<file path="src/rtl/imem_loader_pkg.sv">
// Shared definitions for the instruction-memory boot loader: FSM states,
// error codes and the idle value driven on the debug write-data bus.
package imem_loader_pkg;

    // Loader FSM states
    typedef enum logic [2:0] {
        ST_IDLE  = 3'd0,
        ST_LOAD  = 3'd1,
        ST_WRITE = 3'd2,
        ST_CHECK = 3'd3,
        ST_DONE  = 3'd4,
        ST_ERROR = 3'd5
    } loader_state_t;

    // err_code values
    localparam logic [1:0] ERR_NONE   = 2'd0;
    localparam logic [1:0] ERR_VERIFY = 2'd1;
    localparam logic [1:0] ERR_RANGE  = 2'd2;
    localparam logic [1:0] ERR_ALIGN  = 2'd3;

    // RISC-V "addi x0, x0, 0": harmless value parked on the write-data bus
    localparam logic [31:0] NOP = 32'h0000_0013;

    // True when a byte address falls inside a memory of mem_words 32-bit words
    function automatic logic addr_in_range(input logic [31:0] addr, input int unsigned mem_words);
        return ({2'b00, addr[31:2]} < 32'(mem_words));
    endfunction

endpackage

</file>
<file path="src/rtl/imem_boot_loader.sv">
// Boot-time loader: streams host words into the instruction memory through
// its debug port, reads each word back to verify it, and keeps the core's
// fetch stage held until a complete verified image is in place.
module imem_boot_loader
    import imem_loader_pkg::*;
#(
    parameter int unsigned MEM_WORDS = 1024
) (
    input  logic        clk,
    input  logic        reset_n,
    input  logic        start,
    input  logic [31:0] base_addr,
    input  logic [10:0] word_count,
    input  logic        s_valid,
    input  logic [31:0] s_data,
    output logic        s_ready,
    output logic        mem_dbg_en,
    output logic [31:0] mem_dbg_addr,
    output logic [31:0] mem_dbg_data,
    output logic        mem_dbg_we,
    input  logic [31:0] mem_dbg_rdata,
    output logic        core_hold,
    output logic        busy,
    output logic        done,
    output logic [1:0]  err_code,
    output logic [31:0] err_addr,
    output logic [10:0] words_loaded
);

    loader_state_t state_reg;
    logic [31:0]   cur_addr_reg;
    logic [10:0]   remaining_reg;
    logic [31:0]   word_reg;

    // The debug address simply follows the current word address; the memory
    // only acts on it while mem_dbg_en is high.
    assign mem_dbg_addr = cur_addr_reg;

    // Session FSM with all status/handshake outputs registered alongside the state
    always_ff @(posedge clk or negedge reset_n) begin
        if (!reset_n) begin
            state_reg     <= ST_IDLE;
            cur_addr_reg  <= 32'd0;
            remaining_reg <= 11'd0;
            word_reg      <= 32'd0;
            s_ready       <= 1'b0;
            mem_dbg_en    <= 1'b0;
            mem_dbg_data  <= NOP;
            mem_dbg_we    <= 1'b0;
            core_hold     <= 1'b1;
            busy          <= 1'b0;
            done          <= 1'b0;
            err_code      <= ERR_NONE;
            err_addr      <= 32'd0;
            words_loaded  <= 11'd0;
        end else begin
            case (state_reg)
                ST_IDLE, ST_DONE, ST_ERROR: begin
                    if (start) begin
                        if (base_addr[1:0] != 2'b00) begin
                            state_reg <= ST_ERROR;
                            err_code  <= ERR_ALIGN;
                            err_addr  <= base_addr;
                            done      <= 1'b0;
                            core_hold <= 1'b1;
                        end else if (word_count == 11'd0) begin
                            // Empty image: nothing to write, release the core
                            state_reg    <= ST_DONE;
                            err_code     <= ERR_NONE;
                            words_loaded <= 11'd0;
                            done         <= 1'b1;
                            core_hold    <= 1'b0;
                        end else begin
                            state_reg     <= ST_LOAD;
                            cur_addr_reg  <= base_addr;
                            remaining_reg <= word_count;
                            words_loaded  <= 11'd0;
                            err_code      <= ERR_NONE;
                            s_ready       <= 1'b1;
                            mem_dbg_en    <= 1'b1;
                            busy          <= 1'b1;
                            done          <= 1'b0;
                            core_hold     <= 1'b1;
                        end
                    end
                end

                ST_LOAD: begin
                    // s_ready is always high here, so s_valid alone is the handshake
                    if (s_valid) begin
                        s_ready <= 1'b0;
                        if (!addr_in_range(cur_addr_reg, MEM_WORDS)) begin
                            // Checked before every write so a wrapped address never aliases
                            state_reg  <= ST_ERROR;
                            err_code   <= ERR_RANGE;
                            err_addr   <= cur_addr_reg;
                            mem_dbg_en <= 1'b0;
                            busy       <= 1'b0;
                        end else begin
                            state_reg    <= ST_WRITE;
                            word_reg     <= s_data;
                            mem_dbg_data <= s_data;
                            mem_dbg_we   <= 1'b1;
                        end
                    end
                end

                ST_WRITE: begin
                    // Single-cycle write strobe; the memory commits at this edge
                    state_reg    <= ST_CHECK;
                    mem_dbg_we   <= 1'b0;
                    mem_dbg_data <= NOP;
                end

                ST_CHECK: begin
                    if (mem_dbg_rdata != word_reg) begin
                        state_reg  <= ST_ERROR;
                        err_code   <= ERR_VERIFY;
                        err_addr   <= cur_addr_reg;
                        mem_dbg_en <= 1'b0;
                        busy       <= 1'b0;
                    end else begin
                        words_loaded  <= words_loaded + 11'd1;
                        remaining_reg <= remaining_reg - 11'd1;
                        cur_addr_reg  <= cur_addr_reg + 32'd4;
                        if (remaining_reg == 11'd1) begin
                            state_reg  <= ST_DONE;
                            mem_dbg_en <= 1'b0;
                            busy       <= 1'b0;
                            done       <= 1'b1;
                            core_hold  <= 1'b0;
                        end else begin
                            state_reg <= ST_LOAD;
                            s_ready   <= 1'b1;
                        end
                    end
                end

                default: begin
                    state_reg  <= ST_IDLE;
                    s_ready    <= 1'b0;
                    mem_dbg_en <= 1'b0;
                    mem_dbg_we <= 1'b0;
                    busy       <= 1'b0;
                    done       <= 1'b0;
                    core_hold  <= 1'b1;
                end
            endcase
        end
    end

endmodule

</file>
<file path="config.mk">
export PLATFORM = ihp-sg13g2
export DESIGN_NAME = imem_boot_loader
export DESIGN_NICKNAME = d
export VERILOG_FILES = /design/src/rtl/imem_loader_pkg.sv /design/src/rtl/imem_boot_loader.sv
export SDC_FILE = /design/constraint.sdc
export NUM_CORES = 1
export LEC_CHECK = 0
export ABC_CLOCK_PERIOD_IN_PS = 1750
export BUFFER_PORTS_ARGS = -buffer_cell sg13g2_buf_2
export CORE_MARGIN = 20
export CORE_UTILIZATION = 40
export DETAILED_ROUTE_END_ITERATION = 7
export GPL_TIMING_DRIVEN = 0
export PLACE_DENSITY = 0.63
export RECOVER_POWER = 100
export SYNTH_ARGS = -nofsm -noshare
export SYNTH_HDL_FRONTEND = slang
export SYNTH_SLANG_ARGS = --single-unit
</file>
<file path="constraint.sdc">
create_clock -name clk -period 1.75 [get_ports clk]
set_input_delay 0.0875 -clock clk [delete_from_list [all_inputs] [get_ports clk]]
set_output_delay 0.0875 -clock clk [all_outputs]
set_load 0.02 [all_outputs]
</file>
==> results of run 1 <==
## kinds of logic (layout without fill, tap and decap cells)
kind of cell	count (synthesis)	after routing
flops	160	160
compound gates	184	184
mux	78	78
simple gates	329	329
xor+xnor	32	32
buf+inv	142	585
## worst register-to-register path: stages, from the launching register on
cell      delay (ps)
dfrbpq_1         170
buf_2            110
nor2b_2           70
nor4_2           190
and2_1           130
buf_4            100
buf_2            140
buf_1            160
buf_1            220
nor3_1            80
nor4_1           160
## placed cells by master, fill, tap and decap left out, types with 5 or more instances in the layout
cell           count
dlygate4sd3_1     67
buf_2            141
o21ai_1           84
nor3_1            31
a21oi_1           21
a21o_1            11
buf_8             51
a22oi_1           31
nor4_1            12
mux2_1            78
nand3b_1           5
dfrbpq_1         159
nor2_1            56
nand2_2            6
nand2_1           93
and2_1            19
nand3_1           25
and4_1             7
inv_1             68
or2_1             13
buf_1            219
nand2b_1          11
buf_16            16
nor4_2            10
nand4_1           25
xnor2_1           32
a221oi_1          35
and3_1             6
buf_4             23
## path summary, 6_finish.rpt
path / start / to / slack, ps / cells past startpoint
setup / recovery: state_reg[2] / mem_dbg_addr[18] / 80 / 10
hold / removal: base_addr[7] / mem_dbg_addr[7] / 20 / 4
setup reg to reg: state_reg[2] / mem_dbg_addr[18] / 80 / 10
hold reg to reg: mem_dbg_data[6] / mem_dbg_data[6] / 280 / 2
max in group asynchronous: reset_n / mem_dbg_data[22] / 860 / 5
min in group asynchronous: reset_n / remaining_reg[9] / 190 / 2
## where the power goes
group	internal (uW)	switching, uW
logic	1420	1900
registers	6060	440
clock network	2710	1250
total	10200	3590
## through the flow
stage          setup slack (ps)  setup TNS, ps
2_1_floorplan             314.0              0
3_3_place_gp             -626.1         -93610
3_5_place_dp             -687.8         -37950
4_1_cts                  0.3377              0
5_1_grt                  -1.705         -1.705
6_report                  79.26              0
## timing repair
| item | 4_1_cts | 5_1_grt |
|---|---|---|
| cloned | 0 | 0 |
| setup buffers | 15 | 12 |
| resized for setup | 38 | 37 |
| setup endpoints to repair | 139 | 124 |
| pin swaps | 9 | 13 |
| hold buffers | 67 | 0 |
| endpoints found under the hold margin | 107 | 0 |
## cell type report
cell class / count / area, um^2
timing repair buffer: 395 / 3935
buffer: 73 / 785.6
fill: 2131 / 16910
sequential: 160 / 7840
clock buffer: 49 / 1504
multi-input combinational: 623 / 6869
inverter: 68 / 370.1
## per-layer routing
metal   GRT usage [%]  vias up  share of wire (%)
Metal1              -     4266                  -
Metal3          18.12      328                 46
Metal2          25.85     4218                 48
Metal5              0        -              0.023
Metal4         0.4106        2                5.5
==> summary.md, run 1 <==
| Metric | Value |
|---|---|
| Max_slew headroom | `86.62%` |
| Post-synthesis xor/xnor area fraction | `between 2 and 3%` |
| CP delay by family, top | `buffers and inverters` |
| # setup viols final | `0` |
| Max FO, Critical Path | `8` |
| Finished Layout Cells | `approximately 1.4k` |
| Initial Util | `41.24%` |
| HP Class | `input port to register` |
| Total GRT Usage | `a little over a tenth` |
| Req. time, crit path | `around 2000 ps` |
| Yosys top cell area share | `49.73%` |
| Crit path launch type | `register` |
| DRT iter0 DRCs | `500` |
| Max-fanout violation count | `1` |
| Placed inst area | `18350 um^2` |
| # Taps | `0` |
| Placed cells | `around 1.2k` |
| Crit path time final | `between 1500 and 2000 ps` |
| DR WL Metal4 | `2595 um` |
| Synthesis-stage register bit count | `160` |
| Failing checks | `fanout limit` |
| Inserted Diodes | `0` |
| Overflow after GRT | `0` |
| Finished Cell Area | `around 21000 um^2` |
| Core area | `~38000 um^2` |
| Most frequent cells after synthesis | `dfrbpq_1, nand2_1, o21ai_1` |
| Clock Tree Buf Depth | `3` |
| Total die area | `approximately 57000 um^2` |
| Cell area after synthesis | `about 16000 um^2` |
| Root Driver | `buf_8` |
| H-tree depth | `5` |
| CP Class | `register to register` |
| GP Congestion | `between 0.5 and 0.6` |
| Complex-gate fraction of the synthesized area | `12.44%` |
| Main combinational cell family by area after synthesis | `simple AND/OR/NAND/NOR gates` |
| Worst slew pin tran | `between 300 and 400 ps` |
| Initial antenna violation count | `0` |
| Synth Flop Type | `dfrbpq_1` |
| Slew Viols, Final | `0` |
| Post-DP HPWL | `around 37000 um` |
| 1st-pass router iterations | `4` |
| Synth warn | `1` |
| CP Cell Sequence | `buf_2 > nor2b_2 > nor4_2 > and2_1 > buf_4 > buf_2 > buf_1 > buf_1 > nor3_1 > nor4_1` |
| Outcome | `complete, but fails checks` |
| Top cells by area, synth | `dfrbpq_1, mux2_1, o21ai_1` |
| Metal3 wire len | `between 20000 and 25000 um` |
| WP buf/inv | `5` |
| CTS tree | `built` |
| Final Cycle Share | `95.47%` |
| Post-synth top area cell | `dfrbpq_1` |
| Vias per cell | `roughly 6.4` |
| TritonCTS buffer count | `49` |
| Mapped Avg Cell Area | `between 15 and 20 um^2` |
| Leak | `1.206 uW` |
| Hold slack | `around 21 ps` |
| Critical Path End Type | `register` |
| Fmax | `598.5 MHz` |
| WL/cell | `34.74 um` |
| ANT nets after route | `0` |
| Number of max-cap violations | `0` |
| Nets | `1481` |
| DR DRC count | `0` |
| Clock sink total | `160` |
| Pwr/cell area | `647.0 nW/um^2` |
| Final Hold Viols | `0` |
| Routed WL | `around 48000 um` |
| Design Power | `around 14000 uW` |
| Seq/Total Area, Yosys | `about 50%` |
| CP arrival | `1900 ps` |
| Fraction of the mapped netlist area in simple logic gates | `a little under a fifth` |
| Largest net degree at the start of global routing | `17` |
| Most common cell in the netlist | `dfrbpq_1` |
| Later-pin clock latency in the skew report | `380 ps` |
| Synth unique cells | `33` |
| Die Ht | `about 240 um` |
| Share of cells above drive strength 1 | `about a fifth` |
| Top-level I/O count | `between 200 and 250` |
| Vias in the first global route | `8952` |
| Row count | `51` |
| Syn_nets | `1036` |
| DIE WIDTH | `roughly 240 um` |
| Clock skew | `between 10 and 15 ps` |
| Critical path's slowest cell | `buf_1` |
| WL Metal2 | `about 23000 um` |
| Via count | `between 8k and 9k` |
| Layout area overhead | `35.17%` |
| VDD IR max | `between 20 and 25 mV` |
| Finished Core Util | `approximately 56%` |
| Reg clk slew, reported paths | `30 ps` |
| Synth Instances | `roughly 900` |
| First-pass GRT wire length | `~70000 um` |
| Worst path max stage delay | `220 ps` |
| Post-synthesis mux area share | `under 10%` |
| IO buf count | `225` |
(Power assumes the default switching activity.)
==> inputs of run 2 (changes only) <==
--- a/config.mk
+++ b/config.mk
@@ -7,12 +7,14 @@
 export LEC_CHECK = 0
 export ABC_CLOCK_PERIOD_IN_PS = 1750
 export BUFFER_PORTS_ARGS = -buffer_cell sg13g2_buf_2
+export CORE_ASPECT_RATIO = 0.7
 export CORE_MARGIN = 20
 export CORE_UTILIZATION = 40
 export DETAILED_ROUTE_END_ITERATION = 7
 export GPL_TIMING_DRIVEN = 0
 export PLACE_DENSITY = 0.63
 export RECOVER_POWER = 100
+export SETUP_SLACK_MARGIN = 0.3
 export SYNTH_ARGS = -nofsm -noshare
 export SYNTH_HDL_FRONTEND = slang
 export SYNTH_SLANG_ARGS = --single-unit
==> constraint.sdc (replaced) <==
create_clock -name clk -period 1.75 [get_ports clk]
set_input_delay 0.0875 -clock clk [delete_from_list [all_inputs] [get_ports clk]]
set_output_delay 0.0875 -clock clk [all_outputs]
set_load 0.01 [all_outputs]
==> run 2 against run 1 <==
The flow still finishes with violations (fanout limit). Total power is 0.54% higher. Cell area is 9.2% higher. Utilization is 4.8 points higher. Clock power is 1% higher. Worst setup slack worse by 7.6 ps. Global-route usage is 0.091 points higher. Routed wire length is 3.4% higher. Hold slack better by 8.8 ps. First-iteration DRC count is 0.40% higher. Sequential share of layout area is 3.1 points lower. Cell count is 3.7% higher. Highest routed layer unchanged.
==> summary.md, run 2 (same netlist as run 1, synthesis figures left out) <==
| Metric | Value |
|---|---|
| Outcome | `complete, but fails checks (unchanged)` |
| Failing checks | `fanout limit (unchanged)` |
| Max FO, Critical Path | `5 (was 8)` |
| Routed WL | `49160 um (was 47530 um)` |
| Critical path's slowest cell | `nand4_1 (was buf_1)` |
| CP Cell Sequence | `xnor2_1 > nand4_1 > nor4_2 > buf_8 > buf_1 > buf_4 > a21oi_2 > buf_8 > buf_4 > o21ai_1 > a221oi_1 (was buf_2 > nor2b_2 > nor4_2 > and2_1 > buf_4 > buf_2 > buf_1 > buf_1 > nor3_1 > nor4_1)` |
| Post-DP HPWL | `37790 um (was 37110 um)` |
| GP Congestion | `0.5294 (was 0.5894)` |
| CP startpoint | `word_reg[23] (was state_reg[2])` |
| Most common cell after layout, fill and taps aside | `buf_1 (unchanged)` |
| Via count | `8857 (was 8814)` |
| DR DRC count | `0 (unchanged)` |
| H-tree depth | `5 (unchanged)` |
| Largest net degree at the start of global routing | `17 (unchanged)` |
| Finished Layout Cells | `1418 (was 1368)` |
| CP arrival | `1920 ps (was 1900 ps)` |
| Proportion of power drawn by flip-flops and latches | `46.8% (was 47.1%)` |
| Final Worst Setup Slack | `71.66 ps (was 79.26 ps)` |
| Layout area overhead | `47.65% (was 35.17%)` |
| Inserted Diodes | `0 (unchanged)` |
| Fmax | `595.8 MHz (was 598.5 MHz)` |
| Vias in the first global route | `9101 (was 8952)` |
| Vias per cell | `6.246 (was 6.443)` |
| Leak | `1.154 uW (was 1.206 uW)` |
| # setup viols final | `0 (unchanged)` |
| First-pass GRT wire length | `70530 um (was 69900 um)` |
| IO buf count | `225 (unchanged)` |
| Reg clk slew, reported paths | `30 ps (about the same)` |
| Slew Viols, Final | `0 (unchanged)` |
| # fillers | `2002 (was 2131)` |
| # Taps | `0 (unchanged)` |
| Switching share of total power | `24.88% (was 26.07%)` |
| 1st-pass router iterations | `4 (unchanged)` |
| Reg2Reg Depth | `11 (was 10)` |
| CP Class | `register to register (unchanged)` |
| P_sw | `3447 uW (was 3594 uW)` |
| Core area | `38460 um^2 (was 38220 um^2)` |
| Finished Cell Area | `23270 um^2 (was 21300 um^2)` |
| Clock share of power | `28.8% (about the same)` |
| Place WS | `-670.6 ps (was -687.8 ps)` |
| Top-level I/O count | `226 (unchanged)` |
| DRT iter0 DRCs | `502 (was 500)` |
| Critical Path End Type | `register (unchanged)` |
| Overflow after GRT | `0 (unchanged)` |
| Root Driver | `buf_8 (unchanged)` |
| Comb power frac | `24.4% (was 24.1%)` |
| Share of cells above drive strength 1 | `23.55% (was 18.64%)` |
| Final Cycle Share | `95.91% (was 95.47%)` |
| HP Class | `input port to register (unchanged)` |
| Final Hold Viols | `0 (unchanged)` |
| Final setup TNS | `0 ps (unchanged)` |
| Req. time, crit path | `1990 ps (was 1980 ps)` |
| Worst path max stage delay | `260 ps (was 220 ps)` |
| Row count | `43 (was 51)` |
| Most frequent cells in the layout | `buf_1, dfrbpq_1, buf_2 (unchanged)` |
| Initial Util | `40.98% (was 41.24%)` |
| Reg-to-Reg End | `mem_dbg_addr[16] (was mem_dbg_addr[18])` |
| VDD IR max | `10.02 mV (was 22.17 mV)` |
| WL/cell | `34.67 um (was 34.74 um)` |
| WP buf/inv | `5 (unchanged)` |
| DIE WIDTH | `277.3 um (was 238.5 um)` |
| R2r setup slk | `70 ps (was 80 ps)` |
| Max_slew headroom | `87.17% (was 86.62%)` |
| Nets | `1531 (was 1481)` |
| Initial antenna violation count | `0 (unchanged)` |
| Register area | `7844 um^2 (was 7840 um^2)` |
| Pwr/cell area | `595.5 nW/um^2 (was 647.0 nW/um^2)` |
| TritonCTS buffer count | `49 (unchanged)` |
| ANT nets after route | `0 (unchanged)` |
| Clock skew | `10.95 ps (was 12.71 ps)` |
| Critical Path Sink | `mem_dbg_addr[16] (was mem_dbg_addr[18])` |
| CP delay by family, top | `buffers and inverters (unchanged)` |
| Max-fanout violation count | `1 (unchanged)` |
| Multi-input gate area | `6993 um^2 (was 6869 um^2)` |
| R2R Path Start | `word_reg[23] (was state_reg[2])` |
| CP Depth | `11 (was 10)` |
| Total die area | `57140 um^2 (was 56880 um^2)` |
| Worst slew pin tran | `321.7 ps (was 335.4 ps)` |
| Placed cells | `1226 (unchanged)` |
| Crit path launch type | `register (unchanged)` |
| Internal power | `10410 uW (was 10190 uW)` |
| Total GRT Usage | `10.98% (was 10.89%)` |
| Clock Tree Buf Depth | `3 (unchanged)` |
| RSZ-0062 raised after global routing | `true` |
| Crit path time final | `1678 ps (was 1671 ps)` |
| Clock sink total | `160 (unchanged)` |
| CTS tree | `built (unchanged)` |
| Placed inst area | `18350 um^2 (unchanged)` |
| Later-pin clock latency in the skew report | `370 ps (was 380 ps)` |
| Number of max-cap violations | `0 (unchanged)` |
| Die Ht | `206.1 um (was 238.5 um)` |
run 2: cell count changes in the layout (fill, tap and decap cells not counted), sizes merged:
cell         delta
dlygate4sd3     -1
buf            +51
run 2: repair_timing:
action,in CTS,in global routing
setup buffers,56,21
gates resized for setup,229,52
pin swaps,83,36
hold buffers,66,0
setup endpoints to repair,159,159
gates cloned,0,0
endpoints found under the hold margin,118,0
run 2: how the worst min path moves through the flow:
stage | start | endpoint | slack, ps | cells past startpoint
6_report | base_addr[30] | mem_dbg_addr[30] | 30 | 4
3_3_place_gp | s_data[6] | mem_dbg_data[6] | 260 | 3
4_1_cts | base_addr[1] | err_addr[1] | 4 | 3
5_1_grt | base_addr[7] | err_addr[7] | 10 | 3
2_1_floorplan | reset_n | busy | 180 | 0
3_5_place_dp | s_data[22] | mem_dbg_data[22] | 270 | 3
run 2: through the flow:
step	hold slack, ps	power, uW	util [%]
final	29.80	13860	60.50
after global placement	264.6	9349	46.29
after global routing	10.88	14360	60.50
after floorplan	184.5	8114	-
after detailed placement	268.1	9493	47.72
after CTS	3.706	13900	60.42
run 2: final cells by class:
cell class              count  area share, %
flip-flops and latches    160          33.70
inverters                  68          1.614
multi-input cells         623          30.05
plain buffers              74          5.419
clock buffers              49          6.463
repair buffers            444          22.75
run 2: routing by layer:
layer	share of wire (%)	wire, um	up-vias	track usage (%)
Metal4	3.2	1568	21	0.03818
Metal3	47	23260	284	19.28
Metal2	49	24050	4170	25.07
Metal1	-	-	4382	-
Metal5	0.58	287	-	0.1141
run 2: worst register-to-register path, delay by kind of cell, from the launching register on:
kind / cells / stage delay (ps)
simple gates: 2 / 480
flops: 1 / 180
buf+inv: 5 / 490
compound gates: 3 / 300
xor+xnor: 1 / 90
run 2: power groups by stage:
stage | sequential [uW] | clock, uW | combinational (uW)
after floorplan | 6540 | 0 | 1570
after global placement | 6520 | 0 | 2830
after detailed placement | 6510 | 0 | 2980
after CTS | 6490 | 4000 | 3410
after global routing | 6560 | 4170 | 3640
final | 6480 | 4000 | 3380
==> inputs of run 3 (changes only) <==
--- a/config.mk
+++ b/config.mk
@@ -9,11 +9,12 @@
 export BUFFER_PORTS_ARGS = -buffer_cell sg13g2_buf_2
 export CORE_ASPECT_RATIO = 0.7
 export CORE_MARGIN = 20
-export CORE_UTILIZATION = 40
+export CORE_UTILIZATION = 43
 export DETAILED_ROUTE_END_ITERATION = 7
 export GPL_TIMING_DRIVEN = 0
-export PLACE_DENSITY = 0.63
+export PLACE_DENSITY = 0.67
 export RECOVER_POWER = 100
+export REMOVE_ABC_BUFFERS = 1
 export SETUP_SLACK_MARGIN = 0.3
 export SYNTH_ARGS = -nofsm -noshare
 export SYNTH_HDL_FRONTEND = slang
==> run 3 against run 2 <==
The flow still finishes with violations (fanout limit). Sequential share of layout area grew 0.69 points. First-iteration DRC count grew 9.4%. Total power shrank 0.21%. Cell count shrank 0.63%. Via count shrank 0.16%. Routed wire length shrank 7.2%. Die area shrank 5.8%. Utilization grew 4.0 points. Non-clock buffer count shrank 9. Critical path type unchanged. Largest cell class unchanged. Largest power group unchanged.
==> summary.md, run 3 (same netlist as run 1, synthesis figures left out) <==
| Metric | Value |
|---|---|
| Outcome | `complete, but fails checks (unchanged)` |
| Failing checks | `fanout limit (unchanged)` |
| Critical Path End Type | `register (unchanged)` |
| Worst path max stage delay | `220 ps (was 260 ps)` |
| Critical path's slowest cell | `a221oi_1 (was nand4_1)` |
| Crit path launch type | `register (unchanged)` |
| Clock share of power | `28.7% (was 28.8%)` |
| Most common cell after layout, fill and taps aside | `buf_1 (unchanged)` |
| DRT iter0 DRCs | `549 (was 502)` |
| Layout area overhead | `44.88% (was 47.65%)` |
| Clock skew | `6.872 ps (was 10.95 ps)` |
| Final Worst Setup Slack | `54.06 ps (was 71.66 ps)` |
| # Taps | `0 (unchanged)` |
| First-pass GRT wire length | `65820 um (was 70530 um)` |
| Max FO, Critical Path | `8 (was 5)` |
| Switching share of total power | `24.54% (was 24.88%)` |
| Slew Viols, Final | `0 (unchanged)` |
| Comb power frac | `24.0% (was 24.4%)` |
| HP Class | `input port to register (unchanged)` |
| # setup viols final | `0 (unchanged)` |
| # fillers | `1745 (was 2002)` |
| Initial Util | `44.51% (was 40.98%)` |
| Final Cycle Share | `96.91% (was 95.91%)` |
| Vias per cell | `6.276 (was 6.246)` |
| Place WS | `-1372 ps (was -670.6 ps)` |
| RSZ-0062 raised after global routing | `true (unchanged)` |
| Number of max-cap violations | `0 (unchanged)` |
| Total die area | `53810 um^2 (was 57140 um^2)` |
| Req. time, crit path | `2000 ps (was 1990 ps)` |
| WL/cell | `32.38 um (was 34.67 um)` |
| Routed WL | `45620 um (was 49160 um)` |
| Share of cells above drive strength 1 | `22.57% (was 23.55%)` |
| Post-DP HPWL | `33130 um (was 37790 um)` |
| Internal power | `10430 uW (was 10410 uW)` |
| Worst slew pin tran | `413.0 ps (was 321.7 ps)` |
| Vias in the first global route | `8945 (was 9101)` |
| Max-fanout violation count | `1 (unchanged)` |
| 1st-pass router iterations | `5 (was 4)` |
| Overflow after GRT | `0 (unchanged)` |
| H-tree depth | `5 (unchanged)` |
| Design Power | `13830 uW (was 13860 uW)` |
| Clock sink total | `160 (unchanged)` |
| Die Ht | `200.2 um (was 206.1 um)` |
| DIE WIDTH | `268.8 um (was 277.3 um)` |
| Core area | `35410 um^2 (was 38460 um^2)` |
| Row count | `41 (was 43)` |
| Final Hold Viols | `0 (unchanged)` |
| Reg clk slew, reported paths | `30 ps (about the same)` |
| P_sw | `3394 uW (was 3447 uW)` |
| Root Driver | `buf_8 (unchanged)` |
| Later-pin clock latency in the skew report | `370 ps (about the same)` |
| ANT nets after route | `0 (unchanged)` |
| Leak | `0.9876 uW (was 1.154 uW)` |
| VDD IR max | `18.70 mV (was 10.02 mV)` |
| CP Class | `register to register (unchanged)` |
| Most frequent cells in the layout | `buf_1, dfrbpq_1, buf_2 (unchanged)` |
| R2r setup slk | `50 ps (was 70 ps)` |
| Total GRT Usage | `10.64% (was 10.98%)` |
| Top-level I/O count | `226 (unchanged)` |
| Largest net degree at the start of global routing | `17 (unchanged)` |
| Finished Core Util | `64.49% (was 60.50%)` |
| Proportion of power drawn by flip-flops and latches | `47.3% (was 46.8%)` |
| Crit path time final | `1696 ps (was 1678 ps)` |
| GP Congestion | `0.5481 (was 0.5294)` |
| CTS tree | `built (unchanged)` |
| Max_slew headroom | `83.53% (was 87.17%)` |
| DR DRC count | `0 (unchanged)` |
| Via count | `8843 (was 8857)` |
| TritonCTS buffer count | `49 (unchanged)` |
| Inserted Diodes | `0 (unchanged)` |
| Initial antenna violation count | `0 (unchanged)` |
| Pwr/cell area | `605.5 nW/um^2 (was 595.5 nW/um^2)` |
| CP Cell Sequence | `buf_8 > buf_16 > nor2b_2 > buf_8 > buf_1 > nor2_2 > nand2_1 > a221oi_1 > nand2_2 > buf_8 > buf_16 > buf_16 > mux2_1 (was xnor2_1 > nand4_1 > nor4_2 > buf_8 > buf_1 > buf_4 > a21oi_2 > buf_8 > buf_4 > o21ai_1 > a221oi_1)` |
| Clock Tree Buf Depth | `3 (unchanged)` |
| Reg2Reg Depth | `13 (was 11)` |
| Hold path depth | `4 (unchanged)` |
| CP arrival | `1940 ps (was 1920 ps)` |
| Nets | `1522 (was 1531)` |
| Fmax | `589.6 MHz (was 595.8 MHz)` |
| IO buf count | `225 (unchanged)` |
## run 3: final cells by class
type	count	area, um^2	area share (%)
flip-flops and latches	160	7855	34.40
multi-input cells	623	6969	30.52
clock buffers	49	1504	6.587
repair buffers	509	6133	26.86
inverters	68	375.6	1.645
## run 3: through the flow
stage,cell area [um^2],std cells,hold slack [ps],TNS [ps]
finish,22840,1409,19.66,0
global route,22840,1409,9.217,-7.768
CTS,22140,1365,0.9724,0
detailed placement,17850,1188,266.9,-82140
global placement,17040,1076,265.0,-578190
floorplan,15000,851,184.5,-205230
## run 3: power by group through the flow
stage	Clock (uW)	Combinational, uW	Sequential (uW)
6_report	3970	3320	6540
4_1_cts	4000	3250	6530
5_1_grt	4170	3590	6620
2_1_floorplan	0	1360	6610
3_5_place_dp	0	2750	6550
3_3_place_gp	0	2580	6620
## run 3: path summary, 6_finish.rpt
check                                      start          endpoint
worst max-delay path                state_reg[0]      err_addr[27]
worst min-delay path                base_addr[7]   mem_dbg_addr[7]
worst max register to register      state_reg[0]      err_addr[27]
worst min register to register  mem_dbg_data[15]  mem_dbg_data[15]
max in group asynchronous                reset_n  mem_dbg_data[13]
min in group asynchronous                reset_n        mem_dbg_we
## run 3: timing repair
| action | in CTS | in global routing |
|---|---|---|
| pin swaps | 50 | 46 |
| gates resized for setup | 204 | 88 |
| cloned | 0 | 0 |
| endpoints found under the hold margin | 118 | 0 |
| setup buffers | 58 | 44 |
| hold buffers | 70 | 0 |
| endpoints found under the setup margin | 160 | 144 |
## run 3: critical path, delay by kind of cell, from the launching register on
family,cells,cell delay [ps]
compound gates,1,220
buf+inv,7,590
flops,1,180
mux,1,130
simple gates,4,460
## run 3: per-layer routing
layer	routed length, um	GRT usage [%]
Metal5	16	0
Metal4	1855	0.3365
Metal3	20610	17.85
Metal2	23140	25.27
